--- config.mk ---
export PLATFORM = ihp-sg13g2
export DESIGN_NAME = mfm_write_encoder
export DESIGN_NICKNAME = d
export VERILOG_FILES = /design/src/rtl/mfm_pkg.sv /design/src/rtl/mfm_cell_timer.sv /design/src/rtl/mfm_write_encoder.sv
export SDC_FILE = /design/constraint.sdc
export NUM_CORES = 1
export LEC_CHECK = 0
export ABC_CLOCK_PERIOD_IN_PS = 2700
export BUFFER_PORTS_ARGS = -buffer_cell sg13g2_buf_2
export CAP_MARGIN = 30
export CORE_MARGIN = 20
export CORE_UTILIZATION = 50
export CTS_CLUSTER_DIAMETER = 80
export DETAILED_ROUTE_END_ITERATION = 6
export PLACE_DENSITY = 0.71
export SLEW_MARGIN = 0
export SYNTH_ARGS = -nofsm -noshare
export SYNTH_HDL_FRONTEND = slang
export SYNTH_SLANG_ARGS = --single-unit
--- constraint.sdc ---
create_clock -name CLK -period 2.7 [get_ports CLK]
set_clock_uncertainty 0.2 [all_clocks]
set_input_delay 0.27 -clock CLK [delete_from_list [all_inputs] [get_ports CLK]]
set_output_delay 0.27 -clock CLK [all_outputs]
set_load 0.05 [all_outputs]
--- src/rtl/mfm_pkg.sv ---
// Shared types, constants and helpers for the MFM write path.
// Latency: n/a (package only).
// Backpressure: n/a (package only).
package mfm_pkg;

    typedef enum logic {
        ST_IDLE  = 1'b0,
        ST_SHIFT = 1'b1
    } mfm_state_e;

    localparam logic [7:0]  MFM_FILLER_BYTE = 8'h4E;
    localparam logic [15:0] CRC_POLY        = 16'h1021;
    localparam logic [15:0] CRC_INIT        = 16'hFFFF;

    // MSB-first MFM: each data bit becomes {clock, data}; a clock cell is
    // written only between two zero data bits. Result bit 15 is sent first.
    function automatic logic [15:0] mfm_encode_byte(input logic [7:0] data, input logic prev);
        logic [15:0] cells;
        logic        p;
        cells = '0;
        p     = prev;
        for (int i = 7; i >= 0; i--) begin
            cells[2*i+1] = ~p & ~data[i];
            cells[2*i]   = data[i];
            p            = data[i];
        end
        return cells;
    endfunction

    // One byte of CRC-16-CCITT, MSB first.
    function automatic logic [15:0] crc_fold(input logic [15:0] crc, input logic [7:0] data);
        logic [15:0] c;
        c = crc ^ {data, 8'h00};
        for (int i = 0; i < 8; i++) begin
            c = c[15] ? ((c << 1) ^ CRC_POLY) : (c << 1);
        end
        return c;
    endfunction

endpackage

--- src/rtl/mfm_cell_timer.sv ---
// Cell timing for the MFM writer: cell cycle counter, write-pulse generator, last-cycle strobe.
// Latency: pulse output is registered, aligned with the first cycle of the cell it belongs to.
// Backpressure: none; free-runs while run is high, holds at zero otherwise.
//
// Ports: clk/rst (sync, active-high); run = writer currently shifting;
// run_nxt/cell_bit_nxt = shifting state and cell bit of the coming cycle;
// cell_last = final cycle of the current cell; pulse = write-data pulse.
module mfm_cell_timer #(
    parameter int CELL_CLKS  = 16,
    parameter int PULSE_CLKS = 4
) (
    input  logic clk,
    input  logic rst,
    input  logic run,
    input  logic run_nxt,
    input  logic cell_bit_nxt,
    output logic cell_last,
    output logic pulse
);

    localparam int            CW        = (CELL_CLKS > 1) ? $clog2(CELL_CLKS) : 1;
    localparam logic [CW-1:0] CNT_LAST  = CW'(CELL_CLKS - 1);
    localparam logic [CW-1:0] PULSE_LIM = CW'(PULSE_CLKS);

    logic [CW-1:0] cnt_q, cnt_d;
    logic          pulse_q, pulse_d;

    assign cell_last = run && (cnt_q == CNT_LAST);

    always_comb begin
        cnt_d = '0;
        if (run && !cell_last) begin
            cnt_d = cnt_q + CW'(1);
        end
        // Pulse is decided one cycle ahead so the output can be a flop.
        pulse_d = run_nxt && cell_bit_nxt && (cnt_d < PULSE_LIM);
    end

    always_ff @(posedge clk) begin
        if (rst) begin
            cnt_q   <= '0;
            pulse_q <= 1'b0;
        end else begin
            cnt_q   <= cnt_d;
            pulse_q <= pulse_d;
        end
    end

    assign pulse = pulse_q;

endmodule

--- src/rtl/mfm_write_encoder.sv ---
// MFM write encoder: byte stream in, floppy write-pulse train and write gate out.
// Latency: gate and first cell pulse appear the cycle after acceptance; words run back-to-back.
// Backpressure: DATA_READY only in IDLE or the last cycle of a word; no buffering, underrun sends 8'h4E.
//
// Ports: CLK, RESET (sync active-high); WRITE_EN session request; DATA_IN/DATA_SYNC_IN/
// DATA_VALID/DATA_READY byte handshake; SYNC_WORD_IN raw cells for sync entries;
// FD_WRDATA_OUT pulse, FD_WRGATE_OUT gate, BUSY, UNDERRUN (sticky per session).
// Optional macro MFM_WRITE_CRC_EN adds DATA_CRC_IN, CRC_OUT and the SYNC_DATA_BYTE parameter.
module mfm_write_encoder
    import mfm_pkg::*;
#(
    parameter int CELL_CLKS  = 16,
    parameter int PULSE_CLKS = 4
`ifdef MFM_WRITE_CRC_EN
    ,
    parameter logic [7:0] SYNC_DATA_BYTE = 8'hA1
`endif
) (
    input  logic        CLK,
    input  logic        RESET,
    input  logic        WRITE_EN,
    input  logic [7:0]  DATA_IN,
    input  logic        DATA_SYNC_IN,
    input  logic        DATA_VALID,
    output logic        DATA_READY,
    input  logic [15:0] SYNC_WORD_IN,
`ifdef MFM_WRITE_CRC_EN
    input  logic        DATA_CRC_IN,
    output logic [15:0] CRC_OUT,
`endif
    output logic        FD_WRDATA_OUT,
    output logic        FD_WRGATE_OUT,
    output logic        BUSY,
    output logic        UNDERRUN
);

    mfm_state_e  state_q, state_d;
    logic [15:0] shift_q, shift_d;
    logic [3:0]  idx_q, idx_d;
    logic        prev_q, prev_d;
    logic        gate_q, gate_d;
    logic        underrun_q, underrun_d;
    logic        cell_last, cell_bit_nxt, accept, load;
    logic [15:0] entry_word, load_word;
`ifdef MFM_WRITE_CRC_EN
    logic [15:0] crc_q, crc_d;
    logic [7:0]  crc_lo_q, crc_lo_d;
    logic        crc_pend_q, crc_pend_d;
    logic        last_sync_q, last_sync_d;
    logic        crc_hold;
    assign crc_hold = crc_pend_q;
`else
    logic        crc_hold;
    assign crc_hold = 1'b0;
`endif

    // Ready only while idle or on the final cycle of cell 0; the low CRC
    // byte owns the next boundary when pending.
    assign DATA_READY = !RESET && WRITE_EN && !crc_hold &&
                        ((state_q == ST_IDLE) || (cell_last && (idx_q == 4'd0)));
    assign accept     = DATA_READY && DATA_VALID;

    always_comb begin
        entry_word = DATA_SYNC_IN ? SYNC_WORD_IN : mfm_encode_byte(DATA_IN, prev_q);
`ifdef MFM_WRITE_CRC_EN
        crc_d       = crc_q;
        crc_lo_d    = crc_lo_q;
        crc_pend_d  = crc_pend_q;
        last_sync_d = last_sync_q;
        if (DATA_CRC_IN) begin
            entry_word = mfm_encode_byte(crc_q[15:8], prev_q);
        end
`endif
        state_d    = state_q;
        shift_d    = shift_q;
        idx_d      = idx_q;
        prev_d     = prev_q;
        underrun_d = underrun_q;
        load       = 1'b0;
        load_word  = entry_word;

        case (state_q)
            ST_IDLE: begin
                if (accept) begin
                    state_d    = ST_SHIFT;
                    underrun_d = 1'b0;
                    load       = 1'b1;
                end
            end
            ST_SHIFT: begin
                if (cell_last) begin
                    if (idx_q != 4'd0) begin
                        idx_d = idx_q - 4'd1;
                    end else if (accept) begin
                        load = 1'b1;
`ifdef MFM_WRITE_CRC_EN
                    end else if (crc_pend_q) begin
                        load       = 1'b1;
                        load_word  = mfm_encode_byte(crc_lo_q, prev_q);
                        crc_pend_d = 1'b0;
`endif
                    end else if (WRITE_EN) begin
                        load       = 1'b1;
                        load_word  = mfm_encode_byte(MFM_FILLER_BYTE, prev_q);
                        underrun_d = 1'b1;
`ifdef MFM_WRITE_CRC_EN
                        crc_d       = crc_fold(crc_q, MFM_FILLER_BYTE);
                        last_sync_d = 1'b0;
`endif
                    end else begin
                        // Session over; next session starts with prev = 0.
                        state_d = ST_IDLE;
                        prev_d  = 1'b0;
`ifdef MFM_WRITE_CRC_EN
                        last_sync_d = 1'b0;
`endif
                    end
                end
            end
            default: state_d = ST_IDLE;
        endcase

`ifdef MFM_WRITE_CRC_EN
        // CRC bytes themselves are not folded, so CRC_OUT stays stable
        // while the two trailing words go out.
        if (accept) begin
            if (DATA_CRC_IN) begin
                crc_lo_d    = crc_q[7:0];
                crc_pend_d  = 1'b1;
                last_sync_d = 1'b0;
            end else if (DATA_SYNC_IN) begin
                crc_d       = crc_fold(last_sync_q ? crc_q : CRC_INIT, SYNC_DATA_BYTE);
                last_sync_d = 1'b1;
            end else begin
                crc_d       = crc_fold(crc_q, DATA_IN);
                last_sync_d = 1'b0;
            end
        end
`endif

        // The last cell of any word is its final data bit (or the sync
        // word's LSB), which is exactly the prev for the next word.
        if (load) begin
            shift_d = load_word;
            idx_d   = 4'd15;
            prev_d  = load_word[0];
        end

        gate_d       = (state_d == ST_SHIFT);
        cell_bit_nxt = shift_d[idx_d];
    end

    always_ff @(posedge CLK) begin
        if (RESET) begin
            state_q    <= ST_IDLE;
            shift_q    <= '0;
            idx_q      <= '0;
            prev_q     <= 1'b0;
            gate_q     <= 1'b0;
            underrun_q <= 1'b0;
`ifdef MFM_WRITE_CRC_EN
            crc_q       <= '0;
            crc_lo_q    <= '0;
            crc_pend_q  <= 1'b0;
            last_sync_q <= 1'b0;
`endif
        end else begin
            state_q    <= state_d;
            shift_q    <= shift_d;
            idx_q      <= idx_d;
            prev_q     <= prev_d;
            gate_q     <= gate_d;
            underrun_q <= underrun_d;
`ifdef MFM_WRITE_CRC_EN
            crc_q       <= crc_d;
            crc_lo_q    <= crc_lo_d;
            crc_pend_q  <= crc_pend_d;
            last_sync_q <= last_sync_d;
`endif
        end
    end

    mfm_cell_timer #(
        .CELL_CLKS (CELL_CLKS),
        .PULSE_CLKS(PULSE_CLKS)
    ) u_cell_timer (
        .clk         (CLK),
        .rst         (RESET),
        .run         (state_q == ST_SHIFT),
        .run_nxt     (gate_d),
        .cell_bit_nxt(cell_bit_nxt),
        .cell_last   (cell_last),
        .pulse       (FD_WRDATA_OUT)
    );

    assign FD_WRGATE_OUT = gate_q;
    assign BUSY          = gate_q;
    assign UNDERRUN      = underrun_q;
`ifdef MFM_WRITE_CRC_EN
    assign CRC_OUT       = crc_q;
`endif

endmodule

==> impl_metrics.yaml, run 1 <==
cts:
  post_cts.repair.setup_buffers: 0
  cts_tree: "built"
  cts.root.buffer_cell: "sg13g2_buf_4"
  clkSinkCount: 28
  clockBufferDepth: 2
  clkLatencyLatePin_ps: 200
  clk_transition_reported_paths_ps: 40
  cts_max_level: 2
  cts_made_buffers: 5
timing:
  report.final.setup_viol: 0
  tmin_final_ps: 2160
  period_share_pct: 80.0
  slew_viol_final: 0
  grt_setup_unrepaired: "false"
  report.final.hold_viol_count: 0
  worst_slew_margin_relative_to_its_limit_pct: 85.6
  setup_tns_final_ps: 0
  max_freq_mhz: 463
  number_of_max_fanout_violations_in_the_final_report: 0
  transition_time_at_the_pin_with_the_least_slew_margin_ps: 361
yosys:
  ys_seq_elements: 28
  synth.yosys.seq_area_share_pct: 42.3
  syn-cell-area_mm2: 0.00324
  synthesis.area_per_instance_um2: 15.2
  synth.largest_area_cell: "sg13g2_dfrbpq_1"
  yosys.cell_count.top_type: "sg13g2_dfrbpq_1"
  synth_top_cells_by_count: "sg13g2_dfrbpq_1, sg13g2_nor2_1, sg13g2_a21oi_1, sg13g2_nand2_1, sg13g2_nor3_1"
  yosys-top-cells-area: "sg13g2_dfrbpq_1, sg13g2_nor2_1, sg13g2_a21oi_1, sg13g2_mux2_1, sg13g2_nor3_1"
  yosysUniqueCellTypes: 32
  yosysTopAreaCellShare_pct: 42.3
  synth_warnings: 1
  synthCells: 213
  ys.flop_type: "sg13g2_dfrbpq_1"
critical_path:
  arrival_ps: 2040
  critical_path_class: "in -> reg"
  start_kind: "input pin"
  critPathRequiredTime_ps: 2580
  kind_of_end_point_of_the_critical_path: "flop"
  crit_fanout: 8
layout:
  finish.utilization_pct: 62.6
  instances_no_fill: 277
  postLayoutCellArea_mm2: 0.00380
  sequential_cell_area_mm2: 0.00137
  layout-drive-gt1-share_pct: 17.0
  nFillCells: 323
  final_nets: 308
  syn_to_final_growth_pct: 17.1
  multi_input_comb_area_mm2: 0.00170
  antennaDiodeCount: 0
floorplan:
  fp-row-count: 20
  die_w_um: 121
  placeableCoreArea_mm2: 0.00606
  die-area_mm2: 0.0145
  die_height_um: 121
  taps: 0
  initial_core_util_pct: 53.5
  total_i_o_pin_count: 34
detailed_routing:
  viasPerCell: 5.84
  drtAntennaViolNets: 0
  num_vias: 1617
  postRouteWirelength_mm: 6.25
  post_drt_wl_per_cell_um: 22.6
  wl_metal3_mm: 2.73
  wl_metal2_mm: 3.37
  detail_route.drc_violations: 0
  metal4_wirelength_um: 152
  drt_first_iter_violations: 71
  detail_route.first_pass.iterations: 4
worst_hold_path:
  worstHoldPathType: "reg -> reg"
grt:
  grt_first_pass_wirelength_mm: 10.0
  first_global_vias: 1613
  grt_overflow: 0
  antenna_found_initial: 0
  grt_max_degree: 9
  groute.usage.overall_pct: 6.33
place:
  placedInstanceArea_mm2: 0.00371
  post-dp-hpwl_mm: 5.19
  place.detailed.instances: 271
  gp_routability_congestion: 0.494
  port-buffer-count: 33
power:
  power.switching_mw: 0.147
  p_comb_share_pct: 12.8
  internal_power_mw: 0.694
  relative_contribution_of_sequential_cells_to_total_power_pct: 69.3
  power_density_mw_per_mm2: 222
  power.clock.fraction_pct: 17.9
  power.static_leakage_nw: 159
  post-layout-total-power_mw: 0.841
  power.switching_fraction_pct: 17.5
  worst_ir_drop_vdd_uv: 1530
run_status:
  run_status: "finished clean"
flow_run:
  cap_viol_max_count: 0
[stage by stage]
step / setup WS (ps) / hold slack, ps
after floorplan: 811 / 77.7
final: 541 / 107
after detailed placement: 620 / 94.8
after global routing: 408 / 92.5
after global placement: 698 / 90.7
after CTS: 599 / 4.50
[placed cells by master, fill, tap and decap left out, types with 3 or more instances in the layout]
master           count
sg13g2_nor2b_1       8
sg13g2_nand3_1       8
sg13g2_a21o_1        7
sg13g2_nand2_1      14
sg13g2_buf_1        10
sg13g2_a221oi_1      3
sg13g2_a22oi_1       8
sg13g2_mux2_2        3
sg13g2_o21ai_1       9
sg13g2_inv_1        11
sg13g2_nand4_1       6
sg13g2_buf_2        33
sg13g2_nor3_1       12
sg13g2_tiehi        28
sg13g2_nand2b_1      9
sg13g2_nor2_1       26
sg13g2_buf_4         5
sg13g2_mux2_1        8
sg13g2_dfrbpq_1     28
sg13g2_a21oi_1      18
sg13g2_and2_1        3
[kinds of logic (layout without fill, tap and decap cells)]
group / after synthesis / in the layout / synth area share, %
muxes: 13 / 13 / 8.68
AOI/OAI and AO/OA: 46 / 46 / 14.8
DFF: 28 / 28 / 42.3
buffers and inverters: 23 / 60 / 4.98
xor gates and xnor gates: 3 / 3 / 1.34
and+or+nand+nor: 99 / 99 / 27.7
other: 1 / 28 / 0.224
[critical path, stage by stage]
cell,delay (ps)
sg13g2_dlygate4sd3_1,360
sg13g2_buf_2,90
sg13g2_buf_1,140
sg13g2_nand2b_1,120
sg13g2_a21oi_2,120
sg13g2_and3_1,220
sg13g2_buf_1,160
sg13g2_a22oi_1,100
sg13g2_mux2_1,130
sg13g2_a221oi_1,170
sg13g2_o21ai_1,100
sg13g2_nand3_1,50
[registers in the layout, indices dropped and copies added, names as in the netlist]
register	flops
idx_q	4
shift_q	16
u_cell_timer.cnt_q	4
BUSY	1
prev_q	1
UNDERRUN	1
u_cell_timer.pulse	1
[power groups by stage]
| stage | Combinational [mW] | Sequential (mW) | Clock (mW) |
|---|---|---|---|
| after global placement | 0.106 | 0.590 | 0 |
| after CTS | 0.106 | 0.582 | 0.157 |
| final | 0.108 | 0.583 | 0.150 |
| after global routing | 0.118 | 0.583 | 0.176 |
| after floorplan | 0.0715 | 0.591 | 0 |
| after detailed placement | 0.105 | 0.591 | 0 |
[path summary, 6_finish.rpt]
check                             start                 end  slack [ps]  cells past startpoint
setup / recovery                  RESET  u_cell_timer.pulse         540                     12
hold / removal              shift_q[11]         shift_q[11]         110                      2
setup reg to reg  u_cell_timer.cnt_q[0]  u_cell_timer.pulse         560                      9
hold reg to reg             shift_q[11]         shift_q[11]         110                      2
[layer usage]
layer | global-route usage [%] | vias up | share of wire (%)
Metal1 | - | 871 | -
Metal4 | 0 | 0 | 2.4
Metal3 | 10.0 | 32 | 44
Metal5 | 0 | - | 0
Metal2 | 16.0 | 714 | 54
[timing repair]
| action | CTS | global route |
|---|---|---|
| gates resized for setup | 0 | 0 |
| hold buffers | 0 | 1 |
| endpoints found under the setup margin | 0 | 0 |
| hold endpoints to repair | 0 | 1 |
[final cells by class]
| class | instances | area share (%) |
|---|---|---|
| Sequential cell | 28 | 36.1 |
| Timing Repair Buffer | 44 | 10.2 |
| Multi-Input combinational cell | 161 | 44.8 |
| Tie cell | 28 | 5.35 |
| Inverter | 11 | 1.58 |
| Clock buffer | 5 | 1.91 |
(Power assumes the default switching activity.)
==> run 2, diff against run 1 <==
--- a/config.mk
+++ b/config.mk
@@ -5,7 +5,7 @@
 export SDC_FILE = /design/constraint.sdc
 export NUM_CORES = 1
 export LEC_CHECK = 0
-export ABC_CLOCK_PERIOD_IN_PS = 2700
+export ABC_CLOCK_PERIOD_IN_PS = 2200
 export BUFFER_PORTS_ARGS = -buffer_cell sg13g2_buf_2
 export CAP_MARGIN = 30
 export CORE_MARGIN = 20
==> constraint.sdc (replaced) <==
create_clock -name CLK -period 2.2 [get_ports CLK]
set_clock_uncertainty 0.2 [all_clocks]
set_input_delay 0.22 -clock CLK [delete_from_list [all_inputs] [get_ports CLK]]
set_output_delay 0.22 -clock CLK [all_outputs]
set_load 0.05 [all_outputs]
==> impl_metrics.yaml, run 2 (same netlist as run 1, synthesis figures left out) <==
critical_path:
  worst_path_largest_cell_delay_ps: 280
  cp_slowest_cell: "sg13g2_and4_1"
  critPathRequiredTime_ps: 2070
  crit_fanout: 8
  timing.rr.start: "idx_q[1]"
  setup.worst_path.end: "u_cell_timer.pulse"
  kind_of_end_point_of_the_critical_path: "flop"
  regToRegEndpoint: "u_cell_timer.pulse"
  critical_path.top_delay_family: "simple AND/OR/NAND/NOR gates"
  start_kind: "flop"
  worstSetupPathDepth: 9
  cells_along_the_critical_path: "nor4_2 -> and4_1 -> nor2_2 -> buf_1 -> a22oi_1 -> mux2_1 -> a221oi_1 -> o21ai_1 -> nand3_1"
  arrival_ps: 1790
  r2r_slack_ps: 280
  critical_path_class: "reg -> reg"
  worst_setup_path_startpoint: "idx_q[1]"
  worstPathBufferInverterCount: 1
  ff2ff_path_depth: 9
place:
  post-dp-hpwl_mm: 5.27
  gp_routability_congestion: 0.480
  placedInstanceArea_mm2: 0.00371
  port-buffer-count: 33
  pre_cts_ws_ps: 310
floorplan:
  die_w_um: 121
  placeableCoreArea_mm2: 0.00606
  die_height_um: 121
  total_i_o_pin_count: 34
  initial_core_util_pct: 53.5
  fp-row-count: 20
  taps: 0
  die-area_mm2: 0.0145
power:
  internal_power_mw: 0.850
  power.static_leakage_nw: 159
  power.switching_mw: 0.185
  post-layout-total-power_mw: 1.04
  worst_ir_drop_vdd_uv: 2680
  power.clock.fraction_pct: 18.2
  power.switching_fraction_pct: 17.9
  power_density_mw_per_mm2: 274
  relative_contribution_of_sequential_cells_to_total_power_pct: 69.0
  p_comb_share_pct: 12.8
grt:
  grt_first_pass_wirelength_mm: 10.2
  grt_overflow: 0
  first_global_vias: 1689
  groute.usage.overall_pct: 6.32
  grt_max_degree: 9
  antenna_found_initial: 0
detailed_routing:
  wl_metal2_mm: 3.47
  drt_first_iter_violations: 73
  postRouteWirelength_mm: 6.39
  metal4_wirelength_um: 198
  wl_metal3_mm: 2.72
  detail_route.first_pass.iterations: 4
  detail_route.drc_violations: 0
  viasPerCell: 5.85
  drtAntennaViolNets: 0
  num_vias: 1621
  post_drt_wl_per_cell_um: 23.1
layout:
  max_flop_register: "shift_q"
  syn_to_final_growth_pct: 16.9
  postLayoutCellArea_mm2: 0.00379
  nFillCells: 330
  top_regs: "shift_q x16, idx_q x4, u_cell_timer.cnt_q x4"
  layout-drive-gt1-share_pct: 17.0
  mostFrequentLayoutCells: "sg13g2_buf_2, sg13g2_dfrbpq_1, sg13g2_tiehi, sg13g2_nor2_1, sg13g2_a21oi_1"
  largest_register_ff_count: 16
  final_nets: 308
  antennaDiodeCount: 0
  final_common_cell: "sg13g2_buf_2"
timing:
  slew_viol_final: 0
  finalHoldWorstSlack_ps: 71.4
  grt_setup_unrepaired: "false"
  tmin_final_ps: 1920
  final.setup.worst_slack_ps: 277
  transition_time_at_the_pin_with_the_least_slew_margin_ps: 270
  setup_tns_final_ps: 0
  max_freq_mhz: 520
  worst_slew_margin_relative_to_its_limit_pct: 89.2
  report.final.setup_viol: 0
  number_of_max_fanout_violations_in_the_final_report: 0
  report.final.hold_viol_count: 0
  period_share_pct: 87.4
run_status:
  run_status: "finished clean"
cts:
  cts_resized: 0
  cts.root.buffer_cell: "sg13g2_buf_4"
  cts_tree: "built"
  clockBufferDepth: 2
  post_cts.repair.setup_buffers: 0
  clkSinkCount: 28
  clkLatencyLatePin_ps: 200
  postCtsHoldBufs: 0
  cts_made_buffers: 5
  clk_transition_reported_paths_ps: 50
  cts_max_level: 2
worst_hold_path:
  worstHoldPathType: "in -> reg"
flow_run:
  cap_viol_max_count: 0
## run 2: changes by cell type in the layout (fill, tap and decap cells not counted)
| cell | before | now |
|---|---|---|
| sg13g2_buf_1 | 10 | 11 |
| sg13g2_dlygate4sd3_1 | 1 | 0 |
## run 2: worst min path at each step
stage	endpoint	cells past startpoint	slack, ps	from
4_1_cts	shift_q[9]	3	60	SYNC_WORD_IN[9]
2_1_floorplan	shift_q[11]	2	80	shift_q[11]
3_3_place_gp	shift_q[11]	2	90	shift_q[11]
6_report	shift_q[9]	3	70	SYNC_WORD_IN[9]
5_1_grt	shift_q[9]	3	70	SYNC_WORD_IN[9]
3_5_place_dp	shift_q[11]	2	90	shift_q[11]
## run 2: per-stage QoR
stage	cells	utilization, %
2_1_floorplan	240	-
6_report	277	62.5
3_3_place_gp	272	61.3
5_1_grt	277	62.5
4_1_cts	277	62.5
3_5_place_dp	272	61.3
## run 2: power by group through the flow
| stage | Sequential (mW) | Combinational, mW | Clock, mW |
|---|---|---|---|
| finish | 0.715 | 0.132 | 0.189 |
| floorplan | 0.725 | 0.0877 | 0 |
| detailed placement | 0.725 | 0.130 | 0 |
| global route | 0.715 | 0.144 | 0.207 |
| global placement | 0.724 | 0.130 | 0 |
| CTS | 0.715 | 0.130 | 0.192 |
## run 2: layout make-up
type	instances	area, um2	area share [%]
inverters	11	59.9	1.58
flip-flops and latches	28	1370	36.2
repair buffers	44	379	10.0
clock buffers	5	72.6	1.92
tie cells	28	203	5.37
multi-input cells	161	1700	44.9
## run 2: worst min-delay path, stage by stage
cell and delay [ps]:
sg13g2_buf_2 60, sg13g2_a21oi_1 80, sg13g2_a221oi_1 70
## run 2: layer usage
layer | vias up | global-route usage (%) | share of wire, %
Metal5 | - | 0 | 0
Metal3 | 38 | 9.89 | 43
Metal4 | 0 | 0 | 3.1
Metal1 | 872 | - | -
Metal2 | 711 | 16.2 | 54
==> run 3, diff against run 2 <==
--- a/config.mk
+++ b/config.mk
@@ -12,7 +12,7 @@
 export CORE_UTILIZATION = 50
 export CTS_CLUSTER_DIAMETER = 80
 export DETAILED_ROUTE_END_ITERATION = 6
-export PLACE_DENSITY = 0.71
+export PLACE_DENSITY = 0.73
 export SLEW_MARGIN = 0
 export SYNTH_ARGS = -nofsm -noshare
 export SYNTH_HDL_FRONTEND = slang
==> impl_metrics.yaml, run 3 (same netlist as run 1, synthesis figures left out) <==
run_status:
  run_status: "finished clean"
cts:
  clk_transition_reported_paths_ps: 50
  cts_max_level: 2
  post_cts.repair.setup_buffers: 0
  clockBufferDepth: 2
  postCtsHoldBufs: 0
  cts_tree: "built"
  clkSinkCount: 28
  cts_resized: 0
  cts.root.buffer_cell: "sg13g2_buf_4"
  cts_made_buffers: 5
  clkLatencyLatePin_ps: 190
critical_path:
  start_kind: "flop"
  ff2ff_path_depth: 8
  cp_slowest_cell: "sg13g2_mux2_2"
  timing.rr.start: "u_cell_timer.cnt_q[0]"
  kind_of_end_point_of_the_critical_path: "flop"
  critPathRequiredTime_ps: 2080
  critical_path_class: "reg -> reg"
  crit_fanout: 6
  r2r_slack_ps: 300
  arrival_ps: 1780
  cells_along_the_critical_path: "nand4_1 -> nor4_2 -> mux2_2 -> nor2_2 -> mux2_1 -> a221oi_1 -> o21ai_1 -> nand3_1"
  worst_path_largest_cell_delay_ps: 260
  regToRegEndpoint: "u_cell_timer.pulse"
layout:
  final_common_cell: "sg13g2_buf_2"
  mostFrequentLayoutCells: "sg13g2_buf_2, sg13g2_dfrbpq_1, sg13g2_tiehi, sg13g2_nor2_1, sg13g2_a21oi_1"
  postLayoutCellArea_mm2: 0.00380
  largest_register_ff_count: 16
  top_regs: "shift_q x16, idx_q x4, u_cell_timer.cnt_q x4"
  antennaDiodeCount: 0
  nFillCells: 346
  layout-drive-gt1-share_pct: 16.8
  max_flop_register: "shift_q"
  syn_to_final_growth_pct: 17.3
  final_nets: 310
power:
  power_density_mw_per_mm2: 272
  power.clock.fraction_pct: 18.2
  relative_contribution_of_sequential_cells_to_total_power_pct: 69.1
  power.switching_mw: 0.184
  power.switching_fraction_pct: 17.7
  internal_power_mw: 0.851
  power.static_leakage_nw: 153
  worst_ir_drop_vdd_uv: 5040
  p_comb_share_pct: 12.7
timing:
  report.final.setup_viol: 0
  max_freq_mhz: 526
  report.final.hold_viol_count: 0
  period_share_pct: 86.5
  worst_slew_margin_relative_to_its_limit_pct: 89.9
  slew_viol_final: 0
  tmin_final_ps: 1900
  transition_time_at_the_pin_with_the_least_slew_margin_ps: 253
  setup_tns_final_ps: 0
  number_of_max_fanout_violations_in_the_final_report: 0
  grt_setup_unrepaired: "false"
detailed_routing:
  postRouteWirelength_mm: 6.19
  detail_route.drc_violations: 0
  num_vias: 1589
  wl_metal2_mm: 3.57
  wl_metal3_mm: 2.53
  detail_route.first_pass.iterations: 4
  viasPerCell: 5.70
  post_drt_wl_per_cell_um: 22.2
  metal4_wirelength_um: 84
  drtAntennaViolNets: 0
  drt_first_iter_violations: 102
worst_hold_path:
  whs_endpoint: "idx_q[3]"
  worstHoldPathType: "in -> reg"
  hold-path-cell-count: 2
  hold_start: "RESET"
floorplan:
  die_height_um: 121
  total_i_o_pin_count: 34
  initial_core_util_pct: 53.5
  die_w_um: 121
  die-area_mm2: 0.0145
  taps: 0
  fp-row-count: 20
  placeableCoreArea_mm2: 0.00606
flow_run:
  cap_viol_max_count: 0
grt:
  grt_overflow: 0
  antenna_found_initial: 0
  groute.usage.overall_pct: 6.13
  first_global_vias: 1645
  grt_max_degree: 9
  grt_first_pass_wirelength_mm: 9.90
place:
  placedInstanceArea_mm2: 0.00373
  post-dp-hpwl_mm: 5.14
  port-buffer-count: 33
  gp_routability_congestion: 0.482
## run 3: changes by cell type in the layout (fill, tap and decap cells not counted), sizes merged
cell  before  now
buf       49   51
## run 3: worst max-delay path by stage
stage          slack, ps                 end  cells past startpoint             startpoint
2_1_floorplan        310  u_cell_timer.pulse                      9                   BUSY
3_3_place_gp         370  u_cell_timer.pulse                      9  u_cell_timer.cnt_q[0]
3_5_place_dp         320  u_cell_timer.pulse                      8  u_cell_timer.cnt_q[0]
4_1_cts              310  u_cell_timer.pulse                      8  u_cell_timer.cnt_q[0]
5_1_grt              140  u_cell_timer.pulse                      9  u_cell_timer.cnt_q[0]
6_report             300  u_cell_timer.pulse                      8  u_cell_timer.cnt_q[0]
## run 3: per-layer routing
metal | up-vias | track usage, % | share of wire [%]
Metal5 | - | 0 | 0.065
Metal1 | 874 | - | -
Metal2 | 694 | 16.0 | 58
Metal4 | 2 | 0 | 1.4
Metal3 | 19 | 9.32 | 41
## run 3: critical path: cells and delay by family (launching register included)
kind               cells  cell delay, ps
DFF                    1             240
and+or+nand+nor        4             620
AOI/OAI and AO/OA      2             270
muxes                  2             460
## run 3: power by group through the flow
stage          Clock (mW)  Combinational, mW  Sequential, mW
5_1_grt             0.213              0.144           0.715
2_1_floorplan           0             0.0877           0.725
3_5_place_dp            0              0.130           0.725
3_3_place_gp            0              0.129           0.724
4_1_cts             0.195              0.131           0.715
6_report            0.189              0.131           0.715
## run 3: final cells by class
class / instances / area [um2] / area share [%]
multi-input combinational: 161 / 1700 / 44.7
tie: 28 / 203 / 5.35
clock buffer: 5 / 72.6 / 1.91
sequential: 28 / 1370 / 36.1
timing repair buffer: 46 / 394 / 10.4
inverter: 11 / 59.9 / 1.58
## run 3: per-stage QoR
stage	power, mW	utilization (%)	std cells	worst slack [ps]	hold slack [ps]
2_1_floorplan	0.812	-	240	311	77.7
3_3_place_gp	0.853	61.5	274	371	90.3
3_5_place_dp	0.855	61.5	274	315	95.1
4_1_cts	1.04	62.7	279	306	9.82
5_1_grt	1.07	62.7	279	141	10.4
6_report	1.03	62.7	279	298	12.7
